`src/rtl/clkmod_pkg.sv`:
```
// clkmod_pkg: FSM state type and reset divisor default shared by the clock modulator.
// CLKMOD_BURST_EN adds the BURST state.
package clkmod_pkg;

    localparam int unsigned CLKMOD_DIV_RST = 1;

    typedef enum logic [1:0] {
        ST_IDLE,
        ST_RUN,
        ST_STOP
`ifdef CLKMOD_BURST_EN
        ,
        ST_BURST
`endif
    } state_t;

endpackage

```
`src/rtl/clkmod_half_cnt.sv`:
```
// clkmod_half_cnt: half-period counter with terminal-count compare against the active divisor.
module clkmod_half_cnt #(
    parameter int CNT_W = 16
) (
    input  logic             clk,
    input  logic             rst_n,
    input  logic             en,
    input  logic [CNT_W-1:0] div,
    output logic             tc
);

    logic [CNT_W-1:0] cnt;

    assign tc = en && (cnt == div - CNT_W'(1));

    // Count while enabled, wrap at terminal count, hold at zero while disabled
    always_ff @(posedge clk or negedge rst_n) begin
        if (!rst_n)
            cnt <= '0;
        else
            cnt <= (!en || tc) ? '0 : cnt + CNT_W'(1);
    end

endmodule

```
`src/rtl/clock_modulator_ctrl.sv`:
```
// clock_modulator_ctrl: run-gated 50% duty clock generator with a safely applied divisor update.
// Define CLKMOD_BURST_EN to add the fixed-length burst mode and its ports.
module clock_modulator_ctrl
    import clkmod_pkg::*;
#(
    parameter int          CNT_W   = 16,
    parameter int unsigned DIV_RST = CLKMOD_DIV_RST
) (
    input  logic             clk,
    input  logic             rst_n,
    input  logic             run,
    input  logic             cfg_valid,
    input  logic [CNT_W-1:0] cfg_div,
    output logic             cfg_ready,
    output logic             out,
    output logic             tick,
    output logic             busy
`ifdef CLKMOD_BURST_EN
    ,
    input  logic             burst_start,
    input  logic [7:0]       burst_len,
    output logic             burst_done
`endif
);

    state_t           state;
    logic [CNT_W-1:0] div_act;
    logic [CNT_W-1:0] pend_div;
    logic [CNT_W-1:0] cfg_eff;
    logic [CNT_W-1:0] upd_div;
    logic             pend_valid;
    logic             tc;
    logic             acc;
    logic             upd;
    logic             period_end;
`ifdef CLKMOD_BURST_EN
    logic [7:0]       rem;
`endif

    assign busy       = (state != ST_IDLE);
    assign cfg_ready  = !pend_valid;
    assign acc        = cfg_valid && cfg_ready;
    assign cfg_eff    = (cfg_div == '0) ? CNT_W'(1) : cfg_div;
    // A full period ends at the terminal count of the low half
    assign period_end = tc && !out;
    assign upd        = pend_valid || acc;
    assign upd_div    = pend_valid ? pend_div : cfg_eff;

    clkmod_half_cnt #(.CNT_W(CNT_W)) u_half_cnt (
        .clk   (clk),
        .rst_n (rst_n),
        .en    (busy),
        .div   (div_act),
        .tc    (tc)
    );

    // Divisor updates land directly while idle or at a period boundary, otherwise wait in the pending slot
    always_ff @(posedge clk or negedge rst_n) begin
        if (!rst_n) begin
            div_act    <= CNT_W'(DIV_RST);
            pend_div   <= '0;
            pend_valid <= 1'b0;
        end else if (!busy || period_end) begin
            if (upd)
                div_act <= upd_div;
            pend_valid <= 1'b0;
        end else if (acc) begin
            pend_div   <= cfg_eff;
            pend_valid <= 1'b1;
        end
    end

    // Mode FSM driving the registered clock output and its rising-edge tick
    always_ff @(posedge clk or negedge rst_n) begin
        if (!rst_n) begin
            state <= ST_IDLE;
            out   <= 1'b0;
            tick  <= 1'b0;
`ifdef CLKMOD_BURST_EN
            rem        <= 8'd0;
            burst_done <= 1'b0;
`endif
        end else begin
            tick <= 1'b0;
`ifdef CLKMOD_BURST_EN
            burst_done <= 1'b0;
`endif
            case (state)
                ST_IDLE: begin
`ifdef CLKMOD_BURST_EN
                    if (burst_start) begin
                        state <= ST_BURST;
                        rem   <= (burst_len == 8'd0) ? 8'd1 : burst_len;
                        out   <= 1'b1;
                        tick  <= 1'b1;
                    end else
`endif
                    if (run) begin
                        state <= ST_RUN;
                        out   <= 1'b1;
                        tick  <= 1'b1;
                    end
                end
                ST_RUN, ST_STOP: begin
                    if (period_end) begin
                        state <= run ? ST_RUN : ST_IDLE;
                        out   <= run;
                        tick  <= run;
                    end else begin
                        state <= run ? ST_RUN : ST_STOP;
                        if (tc)
                            out <= 1'b0;
                    end
                end
`ifdef CLKMOD_BURST_EN
                ST_BURST: begin
                    if (period_end) begin
                        if (rem == 8'd1) begin
                            state      <= ST_IDLE;
                            burst_done <= 1'b1;
                        end else begin
                            rem  <= rem - 8'd1;
                            out  <= 1'b1;
                            tick <= 1'b1;
                        end
                    end else if (tc) begin
                        out <= 1'b0;
                    end
                end
`endif
                default: begin
                    state <= ST_IDLE;
                    out   <= 1'b0;
                end
            endcase
        end
    end

endmodule
```
`config.mk`:
```
export PLATFORM = asap7
export DESIGN_NAME = clock_modulator_ctrl
export DESIGN_NICKNAME = d
export VERILOG_FILES = /design/src/rtl/clkmod_pkg.sv /design/src/rtl/clkmod_half_cnt.sv /design/src/rtl/clock_modulator_ctrl.sv
export SDC_FILE = /design/constraint.sdc
export NUM_CORES = 1
export LEC_CHECK = 0
export BUFFER_PORTS_ARGS = -buffer_cell BUFx2_ASAP7_75t_R
export CORE_AREA = 1 1 14 14.2
export CORNER = WC
export DETAILED_ROUTE_END_ITERATION = 8
export DIE_AREA = 0 0 15 15.2
export PLACE_DENSITY = 0.46
export RECOVER_POWER = 25
export SLEW_MARGIN = 15
export SYNTH_ARGS = -nofsm -noshare
export SYNTH_HDL_FRONTEND = slang
export SYNTH_SLANG_ARGS = --single-unit
```
`constraint.sdc`:
```
# times in ps, capacitances in fF
create_clock -name clk -period 840 [get_ports clk]
set_input_delay 42 -clock clk [delete_from_list [all_inputs] [get_ports clk]]
set_output_delay 42 -clock clk [all_outputs]
set_load 1 [all_outputs]
```
==> metrics.md, run 1 <==
| Metric | Value |
|---|---|
| Status | `complete, no violations` |
| Cell variety after synth | `38` |
| Sequential share of the synthesized area | `around two fifths` |
| Root Driver | `BUFx4` |
| CTS Buffer Depth | `2` |
| Via-to-Cell Ratio | `6.57` |
| Synthesis-to-finish area growth | `15.0%` |
| Clock H-tree levels | `2` |
| Yosys Warn Count | `1` |
| Worst Hold Slack | `between 7 and 8 ps` |
| Wire length on M3 | `approximately 490 um` |
| Synthesized cell area | `just under 50 um^2` |
| Fillers | `822` |
| Peak supply drop | `0.857 mV` |
| DRT M2 WL | `between 400 and 500 um` |
| FF+latch count, synth | `between 50 and 60` |
| Hold Crit Class | `input port to flop` |
| CP Launch Type | `flop` |
| Max-cap viol count | `0` |
| Pre-CTS setup slack | `between 150 and 200 ps` |
| Final worst path period share | `around four fifths` |
| R2r startpoint | `div_act[0]$_DFFE_PN1P_` |
| Die Ht | `15.2 um` |
| CP required | `902 ps` |
| Critical path peak fanout | `16` |
| First-pass GRT wire length | `~1600 um` |
| Placed cell area | `around 55 um^2` |
| Num Clock Sinks | `53` |
| # diodes | `0` |
| Clk pin slew, worst setup/hold paths | `roughly 45 ps` |
| Design area | `~57 um^2` |
| Final Max Tran Viols | `0` |
| Clk_skew | `around 7.4 ps` |
| Worst-Margin Slew | `228 ps` |
| # IOs | `24` |
| PD cells | `about 3500 nW/um^2` |
| Clk pwr share | `18.5%` |
| Vias in the first global route | `3000` |
| Drc violations | `0` |
| Sequential power share | `between 40 and 50%` |
| Largest net degree at the start of global routing | `32` |
| Row cnt | `48` |
| Nets | `between 400 and 500` |
| Router iterations before antenna repair | `3` |
| Avg Cell Area, Syn | `approximately 0.14 um^2` |
| Routed wl M4 | `52 um` |
| Async SR Flop Fraction | `100%` |
| Die area | `about 230 um^2` |
| Die Wd | `15 um` |
| Slew HR | `~29%` |
| Initial Util | `29.3%` |
| Clock buffers created by TritonCTS | `5` |
| RSZ-0062 raised after global routing | `false` |
| Leakage power figure | `a little over 0.5 uW` |
| DRT iter0 DRCs | `108` |
| Core area | `between 150 and 200 um^2` |
| Setup crit start | `div_act[0]$_DFFE_PN1P_` |
| IO buf count | `23` |
| DR vias | `3382` |
| Setup Fix Bufs, Post-CTS | `0` |
| Clock Latency Late Sink | `89 ps` |
| Crit. End Element | `flop` |
| Share of layout cells above drive strength 1 | `around a third` |
| Hold Path Origin | `cfg_div[10]` |
| Top FF cell, synth | `DFFASRHQNx1` |
| WL final | `1060 um` |
| Routed wire per std cell | `2.05 um` |
| Setup Crit Path Kind | `flop to flop` |
| FMAX | `approximately 1500 MHz` |
| CTS tree | `done` |
| Mapped Cells | `between 300 and 400` |
| Switching part of the total | `around 36%` |
| Remaining antenna violation count after routing | `0` |
| Worst setup margin | `184 ps` |
| Total global routing overflow | `0` |
| Gate power share | `between 30% and 40%` |
| Period minus WS final | `~660 ps` |
| Pint | `approximately 130 uW` |
| Setup_tns | `0 ps` |
| Setup-failing EPs final | `0` |
| Placer Congestion | `about 0.55` |
| GRT Overall Usage | `5.78%` |
| CP arrival | `about 720 ps` |
| Detailed Place HPWL | `between 700 and 800 um` |
| Final Hold Vio Count | `0` |
| Psw | `roughly 70 uW` |
-- kinds of logic after synthesis --
logic type / Yosys count / share of synthesized area (%)
compound gates: 69 / 17.5
xor+xnor: 23 / 7.49
buf+inv: 48 / 5.41
flops: 53 / 40.8
other cells: 1 / 0.0888
simple gates: 147 / 28.8
-- layout make-up --
type / instances / area, um^2 / share of cell area (%)
sequential: 53 / 20.1 / 35.5
clock buffer: 7 / 0.919 / 1.62
inverter: 32 / 1.40 / 2.47
multi-input combinational: 239 / 26.5 / 46.7
timing repair buffer: 34 / 2.57 / 4.53
clock inverter: 1 / 0.0875 / 0.154
tie: 53 / 2.32 / 4.09
tap: 96 / 2.80 / 4.94
-- power groups by stage --
stage               clock network (uW)  registers (uW)  logic (uW)
floorplan                            0            80.1        69.7
global route                      39.2            85.5        80.3
CTS                               37.3            84.1        75.9
detailed placement                   0            85.7        75.2
global placement                     0            85.4        74.9
finish                            36.3            84.0        75.9
-- state kept, by name (all words and copies together), names as in the netlist --
| register | flops |
|---|---|
| out | 1 |
| pend_valid | 1 |
| u_half_cnt.cnt | 16 |
| tick | 1 |
| pend_div | 16 |
| state | 2 |
| div_act | 16 |
-- layout by cell type (no fill, tap or decap), types with 4 or more instances in the layout --
cell,n
OA21x2,4
OR4x1,4
XNOR2x2,11
INVx1,32
TIEHIx1,53
AND2x2,38
AO21x1,20
AO22x1,6
OAI21x1,5
BUFx4,5
AND5x1,6
OA22x2,14
OR3x1,8
NOR3x1,5
XOR2x2,12
AO22x2,8
BUFx2,32
NOR2x1,4
AND3x1,21
NAND2x1,36
DFFASRHQNx1,53
AND4x1,9
-- critical path: stages, from the launching register on --
cell and delay, ps:
DFFASRHQNx1 126, AND4x1 118, XNOR2x2 64, AO211x2 47, AND5x1 70, AND5x1 71, OR4x2 74, AO22x2 55
-- final timing paths --
| kind | to | slack [ps] | cells after the start |
|---|---|---|---|
| hold / removal | pend_div[10]$_DFFE_PN0P_ | 7 | 3 |
| setup / recovery | pend_div[12]$_DFFE_PN0P_ | 184 | 7 |
| min in group asynchronous | pend_div[4]$_DFFE_PN0P_ | 13 | 3 |
| hold reg to reg | pend_div[0]$_DFFE_PN0P_ | 81 | 1 |
| max in group asynchronous | u_half_cnt.cnt[8]$_DFF_PN0_ | 650 | 4 |
| setup reg to reg | pend_div[12]$_DFFE_PN0P_ | 184 | 7 |
-- layer usage --
metal / share of wire, % / vias to the layer above / global-route usage (%)
M1: - / 1279 / -
M2: 47 / 1966 / 14.9
M3: 46 / 114 / 10.6
M4: 4.9 / 23 / 1.53
M5: 2.0 / 0 / 1.20
M6: 0 / 0 / 0
M7: 0 / - / 0
-- synthesized netlist by cell type, types with 9 or more instances --
master / number / area (um^2)
AND4x1: 9 / 0.919
OA22x2: 14 / 2.04
INVx1: 32 / 1.40
AO21x1: 20 / 1.75
XOR2x2: 12 / 1.92
AND2x2: 38 / 3.32
AND3x1: 21 / 1.84
NAND2x1: 36 / 3.15
BUFx2: 9 / 0.656
DFFASRHQNx1: 53 / 20.1
XNOR2x2: 11 / 1.76
-- metrics by stage --
stage | cells | total power (uW) | utilization (%)
final | 515 | 196 | 33.7
after global routing | 515 | 205 | 33.7
after CTS | 510 | 197 | 33.5
after detailed placement | 498 | 161 | 32.7
after global placement | 498 | 160 | 32.7
after floorplan | 393 | 150 | -
-- repair_timing --
action,4_1_cts,5_1_grt
resized for setup,0,0
endpoints found under the hold margin,24,3
endpoints found under the setup margin,0,0
hold buffers,4,3
Power figures use the tool's default switching activity.
==> run 2: changes to the inputs <==
--- a/config.mk
+++ b/config.mk
@@ -5,11 +5,12 @@
 export SDC_FILE = /design/constraint.sdc
 export NUM_CORES = 1
 export LEC_CHECK = 0
+export ABC_AREA = 1
 export BUFFER_PORTS_ARGS = -buffer_cell BUFx2_ASAP7_75t_R
-export CORE_AREA = 1 1 14 14.2
+export CORE_AREA = 1 1 15.4 15.6
 export CORNER = WC
 export DETAILED_ROUTE_END_ITERATION = 8
-export DIE_AREA = 0 0 15 15.2
+export DIE_AREA = 0 0 16.4 16.6
 export PLACE_DENSITY = 0.46
 export RECOVER_POWER = 25
 export SLEW_MARGIN = 15
==> constraint.sdc (replaced) <==
# times in ps, capacitances in fF
create_clock -name clk -period 680 [get_ports clk]
set_input_delay 34 -clock clk [delete_from_list [all_inputs] [get_ports clk]]
set_output_delay 34 -clock clk [all_outputs]
set_load 1 [all_outputs]
==> metrics.md, run 2 <==
| Metric | Value |
|---|---|
| Clk pin slew, worst setup/hold paths | `48 ps (+3 ps)` |
| Post-synth top area cell | `DFFASRHQNx1` |
| Final worst path period share | `93.8% (+16 points)` |
| Avg Cell Area, Syn | `0.139 um^2 (-4.0%)` |
| Hold Crit Class | `input port to flop` |
| Root Driver | `BUFx4` |
| Final Max Tran Viols | `0 (unchanged)` |
| Vias in the first global route | `3638 (+21%)` |
| Async SR Flop Fraction | `100% (unchanged)` |
| Share of layout cells above drive strength 1 | `28.1% (-6.2 points)` |
| Total global routing overflow | `0 (unchanged)` |
| Die Ht | `16.6 um (+9.2%)` |
| Worst-Margin Slew | `242 ps (+13.7 ps)` |
| Peak supply drop | `1.74 mV (+100%)` |
| WL final | `1060 um (+0.19%)` |
| CP Depth | `13 (+6)` |
| Die Wd | `16.4 um (+9.3%)` |
| Setup Crit Path Kind | `flop to flop` |
| Leakage power figure | `0.576 uW (+15%)` |
| Crit. End Element | `flop` |
| Largest stage delay, worst path | `119 ps (-8 ps)` |
| CTS Buffer Depth | `2 (unchanged)` |
| Synthesized cell area | `61.2 um^2 (+24%)` |
| Most used cell, CP | `NAND2x2` |
| FMAX | `1570 MHz (+2.8%)` |
| Mapped Cells | `441 (+29%)` |
| Most frequent cell after synthesis | `INVx1` |
| Synth cell count leaders | `INVx1, NAND2x1, DFFASRHQNx1` |
| Cell variety after synth | `30 (-21%)` |
| # IOs | `24 (unchanged)` |
| RSZ-0062 raised after global routing | `false` |
| Status | `complete, no violations` |
| Worst-path cell chain | `NAND2x1, NOR2x1, NAND2x2, NOR2x2, NAND2x2, XOR2x1, AOI21x1, NAND2x1, NOR2x2, AOI21x1, BUFx6f, OAI21x1, NAND2x2` |
| Setup-failing EPs final | `0 (unchanged)` |
| Initial Util | `29.8% (+0.42 points)` |
| Clock H-tree levels | `2 (unchanged)` |
| CTS tree | `done` |
| Fillers | `999 (+22%)` |
| Final Hold Vio Count | `0 (unchanged)` |
| Row cnt | `53 (+10%)` |
| Core area | `206 um^2 (+22%)` |
| R2r worst-path depth | `13 (+6)` |
| CP Launch Type | `flop` |
| Drc violations | `0 (unchanged)` |
| Remaining antenna violation count after routing | `0 (unchanged)` |
| Via-to-Cell Ratio | `5.67 (-14%)` |
| Top Family by Delay on Critical Path | `simple AND/OR/NAND/NOR gates` |
| Setup Fix Bufs, Post-CTS | `0 (unchanged)` |
| Nets | `571 (+30%)` |
| # diodes | `0 (unchanged)` |
| Top Registers | `div_act: 16 flops, pend_div: 16 flops, u_half_cnt.cnt: 16 flops` |
| Sequential share of the synthesized area | `32.8% (-7.9 points)` |
| Wire length on M3 | `537 um (+10%)` |
| Critical-path top delay cell | `DFFASRHQNx1` |
| CP required | `742 ps (-160 ps)` |
| IO buf count | `23 (unchanged)` |
| First-pass GRT wire length | `1760 um (+7.0%)` |
| Cell depth of the worst hold path | `4 (+1)` |
| Routed wl M4 | `41 um (-21%)` |
| GRT Overall Usage | `5.04% (-0.74 points)` |
| Placer Congestion | `0.516 (-5.9%)` |
| Router iterations before antenna repair | `2 (-1)` |
| Routed wire per std cell | `1.61 um (-21%)` |
| FF+latch count, synth | `53 (unchanged)` |
| Die area | `272 um^2 (+19%)` |
| Detailed Place HPWL | `828 um (+9.7%)` |
| PD cells | `6920 nW/um^2 (+100%)` |
| DR vias | `3727 (+10%)` |
| Total power | `484 uW (+150%)` |
| Clock Latency Late Sink | `90 ps (about the same)` |
| Clock buffers created by TritonCTS | `5 (unchanged)` |
| Max-cap viol count | `0 (unchanged)` |
| Clk_skew | `7.19 ps (-0.240 ps)` |
| Yosys Warn Count | `1 (unchanged)` |
| Top FF cell, synth | `DFFASRHQNx1` |
| DRT iter0 DRCs | `71 (-34%)` |
| Largest net degree at the start of global routing | `35 (+9.4%)` |
| Yosys top cell area share | `32.8% (-7.9 points)` |
| Largest cells by area after synthesis | `DFFASRHQNx1, NAND2x2, OAI21x1` |
| Placed Cells incl. Taps | `622 (+25%)` |
| Post-cts resize count | `0 (unchanged)` |
| Period minus WS final | `638 ps (-18.0 ps)` |
| CP arrival | `700 ps (-18 ps)` |
| Most common cell after layout, fill and taps aside | `INVx1` |
| Commonest non-fill, non-tap cells in the layout | `INVx1, BUFx2, NAND2x1` |
| Fin cells | `657 (+28%)` |
| Buf+Inv Stages, Crit Path | `1 (+1)` |
| Synthesis-to-finish area growth | `14.4%` |
| Slew HR | `24.5% (-4.3 points)` |
| Setup_tns | `0 ps (unchanged)` |
| Critical path peak fanout | `34 (+18)` |
| DRT M2 WL | `459 um (-7.6%)` |
| Num Clock Sinks | `53 (unchanged)` |
run 2: worst register-to-register path, stage delays in order (launching register included):
cell         delay, ps
DFFASRHQNx1        119
NAND2x1             49
NOR2x1              50
NAND2x2             39
NOR2x2              30
NAND2x2             28
XOR2x1              37
AOI21x1             19
NAND2x1             35
NOR2x2              35
AOI21x1             27
BUFx6f              68
OAI21x1             50
NAND2x2             25
run 2: kinds of logic (layout without fill, tap and decap cells):
logic type                after synthesis  after routing  synth area share, %
and+or+nand+nor                       206            206                 38.6
other                                   1             53               0.0715
buffers and inverters                  84            142                 8.68
xor gates and xnor gates               28             28                 7.41
AOI/OAI and AO/OA                      69             69                 12.4
DFF                                    53             53                 32.8
run 2: report_power, final:
part           switching (uW)  leakage, uW  internal [uW]
registers                24.6        0.113           98.9
logic                     196        0.452            127
clock network            25.7       0.0114           12.0
total                     246        0.576            237
run 2: repair_timing:
action	in CTS	in global routing
hold buffers	21	7
endpoints found under the setup margin	0	0
hold endpoints to repair	47	7
run 2: cell type report:
| class | instances | area (um^2) | share of cell area [%] |
|---|---|---|---|
| Tie cell | 53 | 2.32 | 3.31 |
| Multi-Input combinational cell | 303 | 35.7 | 51.1 |
| Clock buffer | 5 | 0.510 | 0.729 |
| Clock inverter | 2 | 0.190 | 0.271 |
| Sequential cell | 53 | 20.1 | 28.7 |
| Tap cell | 106 | 3.09 | 4.42 |
| Timing Repair Buffer | 67 | 5.04 | 7.21 |
| Inverter | 68 | 2.99 | 4.27 |
run 2: metal layers:
| metal | GRT usage (%) | share of wire (%) | vias up |
|---|---|---|---|
| M1 | - | - | 1534 |
| M2 | 11.8 | 43 | 2104 |
| M3 | 10.2 | 51 | 76 |
| M4 | 1.27 | 3.9 | 13 |
| M5 | 1.22 | 2.1 | 0 |
| M6 | 0 | 0 | 0 |
| M7 | 0 | 0 | - |
run 2: metrics by stage:
step	setup WS [ps]	util [%]	instance area, um^2	hold WS (ps)
5_1_grt	14.9	34.0	70.0	0.106
3_3_place_gp	45.2	32.7	67.2	56.9
4_1_cts	37.3	33.8	69.4	0.0171
6_report	42.2	34.0	70.0	2.75
2_1_floorplan	65.2	-	63.4	-8.84
3_5_place_dp	44.3	32.7	67.2	55.5
run 2: worst paths after layout:
check | startpoint | end | slack (ps)
max | div_act[4]$_DFFE_PN0P_ | div_act[13]$_DFFE_PN0P_ | 42
min | cfg_div[1] | pend_div[1]$_DFFE_PN0P_ | 3
max reg2reg | div_act[4]$_DFFE_PN0P_ | div_act[13]$_DFFE_PN0P_ | 42
min reg2reg | pend_div[0]$_DFFE_PN0P_ | pend_div[0]$_DFFE_PN0P_ | 101
max in group asynchronous | rst_n | div_act[13]$_DFFE_PN0P_ | 486
min in group asynchronous | rst_n | u_half_cnt.cnt[2]$_DFF_PN0_ | 7
==> run 3: changes to the inputs <==
--- a/config.mk
+++ b/config.mk
@@ -5,12 +5,11 @@
 export SDC_FILE = /design/constraint.sdc
 export NUM_CORES = 1
 export LEC_CHECK = 0
-export ABC_AREA = 1
 export BUFFER_PORTS_ARGS = -buffer_cell BUFx2_ASAP7_75t_R
-export CORE_AREA = 1 1 15.4 15.6
+export CORE_AREA = 1 1 14 14.2
 export CORNER = WC
 export DETAILED_ROUTE_END_ITERATION = 8
-export DIE_AREA = 0 0 16.4 16.6
+export DIE_AREA = 0 0 15 15.2
 export PLACE_DENSITY = 0.46
 export RECOVER_POWER = 25
 export SLEW_MARGIN = 15
==> metrics.md, run 3 (synthesis gave the netlist of run 1 again) <==
| Metric | Value |
|---|---|
| Status | `complete, no violations` |
| RSZ-0062 raised after global routing | `false` |
| Clock H-tree levels | `2 (unchanged)` |
| Most common cell after layout, fill and taps aside | `BUFx2` |
| Period minus WS final | `616 ps (-21.5 ps)` |
| Router iterations before antenna repair | `3 (+1)` |
| Row cnt | `48 (-9.4%)` |
| Worst-path cell chain | `AND4x1, XNOR2x2, AO211x2, AND5x1, AND5x1, OR4x2, AO22x2` |
| Die area | `228 um^2 (-16%)` |
| Final Max Tran Viols | `0 (unchanged)` |
| Setup Fix Bufs, Post-CTS | `0 (unchanged)` |
| Total power | `239 uW (-51%)` |
| Slew HR | `17.7% (-6.9 points)` |
| # IOs | `24 (unchanged)` |
| Detailed Place HPWL | `760 um (-8.2%)` |
| Via-to-Cell Ratio | `6.38 (+12%)` |
| Worst setup margin | `63.8 ps (+21.5 ps)` |
| WL final | `1040 um (-1.8%)` |
| Clock buffers created by TritonCTS | `5 (unchanged)` |
| IO buf count | `23 (unchanged)` |
| CP Launch Type | `flop` |
| Clock Latency Late Sink | `89 ps (about the same)` |
| Num Clock Sinks | `53 (unchanged)` |
| Setup_tns | `0 ps (unchanged)` |
| Remaining antenna violation count after routing | `0 (unchanged)` |
| Core area | `168 um^2 (-18%)` |
| Most used cell, CP | `AND5x1` |
| Share of layout cells above drive strength 1 | `37.9% (+9.8 points)` |
| Critical-path top delay cell | `AND4x1` |
| CTS Hold Bufs | `19 (-9.5%)` |
| Total global routing overflow | `0 (unchanged)` |
| Critical path peak fanout | `16 (-53%)` |
| Largest net degree at the start of global routing | `36 (+2.9%)` |
| Vias in the first global route | `3191 (-12%)` |
| Routed wire per std cell | `1.93 um (+20%)` |
| GRT Overall Usage | `5.73% (+0.69 points)` |
| Drc violations | `0 (unchanged)` |
| Hold Crit Class | `input port to flop` |
| Synthesis-to-finish area growth | `17.9%` |
| Fillers | `821 (-18%)` |
| Initial Util | `29.3% (-0.42 points)` |
| Largest stage delay, worst path | `108 ps (-10 ps)` |
| Pre-CTS setup slack | `68.4 ps (+24.1 ps)` |
| Max-cap viol count | `0 (unchanged)` |
| Root Driver | `BUFx4` |
| Peak supply drop | `1.12 mV (-35%)` |
| DRT iter0 DRCs | `92 (+30%)` |
| PD cells | `4120 nW/um^2 (-41%)` |
| Worst-Margin Slew | `264 ps (+22.0 ps)` |
| Design area | `58.1 um^2 (-17%)` |
| Leakage power figure | `0.523 uW (-9.3%)` |
| Crit. End Element | `flop` |
| Post-cts resize count | `0 (unchanged)` |
| Final Hold Vio Count | `0 (unchanged)` |
| Die Ht | `15.2 um (-8.4%)` |
| DR vias | `3439 (-7.7%)` |
| Placer Congestion | `0.530 (+2.6%)` |
| Placed cell area | `55.9 um^2 (-17%)` |
| CTS tree | `done` |
| FMAX | `1620 MHz (+3.5%)` |
| Top Registers | `div_act: 16 flops, pend_div: 16 flops, u_half_cnt.cnt: 16 flops` |
| Setup-failing EPs final | `0 (unchanged)` |
| Clk_skew | `7.76 ps (+0.578 ps)` |
| CTS Buffer Depth | `2 (unchanged)` |
| Final Util | `34.6% (+0.56 points)` |
| CP required | `745 ps (+3 ps)` |
| Die Wd | `15 um (-8.5%)` |
| Commonest non-fill, non-tap cells in the layout | `BUFx2, DFFASRHQNx1, TIEHIx1` |
| First-pass GRT wire length | `1660 um (-6.0%)` |
| # diodes | `0 (unchanged)` |
| Nets | `462 (-19%)` |
| Final worst path period share | `90.6% (-3.2 points)` |
| Setup Crit Path Kind | `flop to flop` |
| CP arrival | `681 ps (-18 ps)` |
| Clk pin slew, worst setup/hold paths | `47 ps (-2 ps)` |
run 3: cell types whose count changed in the layout (fill, tap and decap cells not counted), sizes merged, moves of 8 or more:
cell,delta
OA22,+14
AO22,+14
NAND3,-26
AND4,+10
INV,-36
BUF,-8
AND2,+33
NAND2,-56
NOR2,-40
OAI21,-39
run 3: layout make-up:
type | instances | area [um^2] | area share [%]
Clock inverter | 2 | 0.175 | 0.301
Clock buffer | 6 | 0.583 | 1.00
Multi-Input combinational cell | 239 | 26.5 | 45.6
Tap cell | 96 | 2.80 | 4.82
Timing Repair Buffer | 58 | 4.26 | 7.33
Inverter | 32 | 1.40 | 2.41
Tie cell | 53 | 2.32 | 3.99
Sequential cell | 53 | 20.1 | 34.6
run 3: worst max-delay path, delay by kind of cell, from the launching register on:
family,cells,cell delay [ps]
AOI/OAI and AO/OA,2,101
xor gates and xnor gates,1,65
DFF,1,97
and+or+nand+nor,4,320
run 3: routing by layer:
metal | track usage [%] | up-vias | wire, um
M5 | 1.16 | 0 | 17
M2 | 14.4 | 1963 | 478
M4 | 1.56 | 19 | 51
M1 | - | 1327 | -
M3 | 10.9 | 130 | 493
M7 | 0 | - | 0
M6 | 0 | 0 | 0
run 3: where the power goes:
| part | switching, uW | internal [uW] | total, uW |
|---|---|---|---|
| Clock | 24.5 | 12.8 | 37.3 |
| Sequential | 16.1 | 82.6 | 98.8 |
| Combinational | 47.2 | 55.5 | 103 |
| Total | 87.7 | 151 | 239 |
run 3: through the flow:
| step | hold slack, ps | cells |
|---|---|---|
| floorplan | -8.84 | 393 |
| global placement | 62.7 | 511 |
| detailed placement | 62.8 | 511 |
| CTS | 1.06 | 538 |
| global route | 11.0 | 539 |
| finish | 17.2 | 539 |
run 3: path summary, 6_finish.rpt:
kind,cells past startpoint,end,start,slack (ps)
hold reg to reg,1,pend_div[0]$_DFFE_PN0P_,pend_div[0]$_DFFE_PN0P_,80
min in group asynchronous,4,u_half_cnt.cnt[12]$_DFF_PN0_,rst_n,24
setup / recovery,7,pend_div[12]$_DFFE_PN0P_,div_act[3]$_DFFE_PN0P_,64
setup reg to reg,7,pend_div[12]$_DFFE_PN0P_,div_act[3]$_DFFE_PN0P_,64
max in group asynchronous,4,div_act[0]$_DFFE_PN1P_,rst_n,500
hold / removal,5,pend_div[0]$_DFFE_PN0P_,cfg_div[0],17
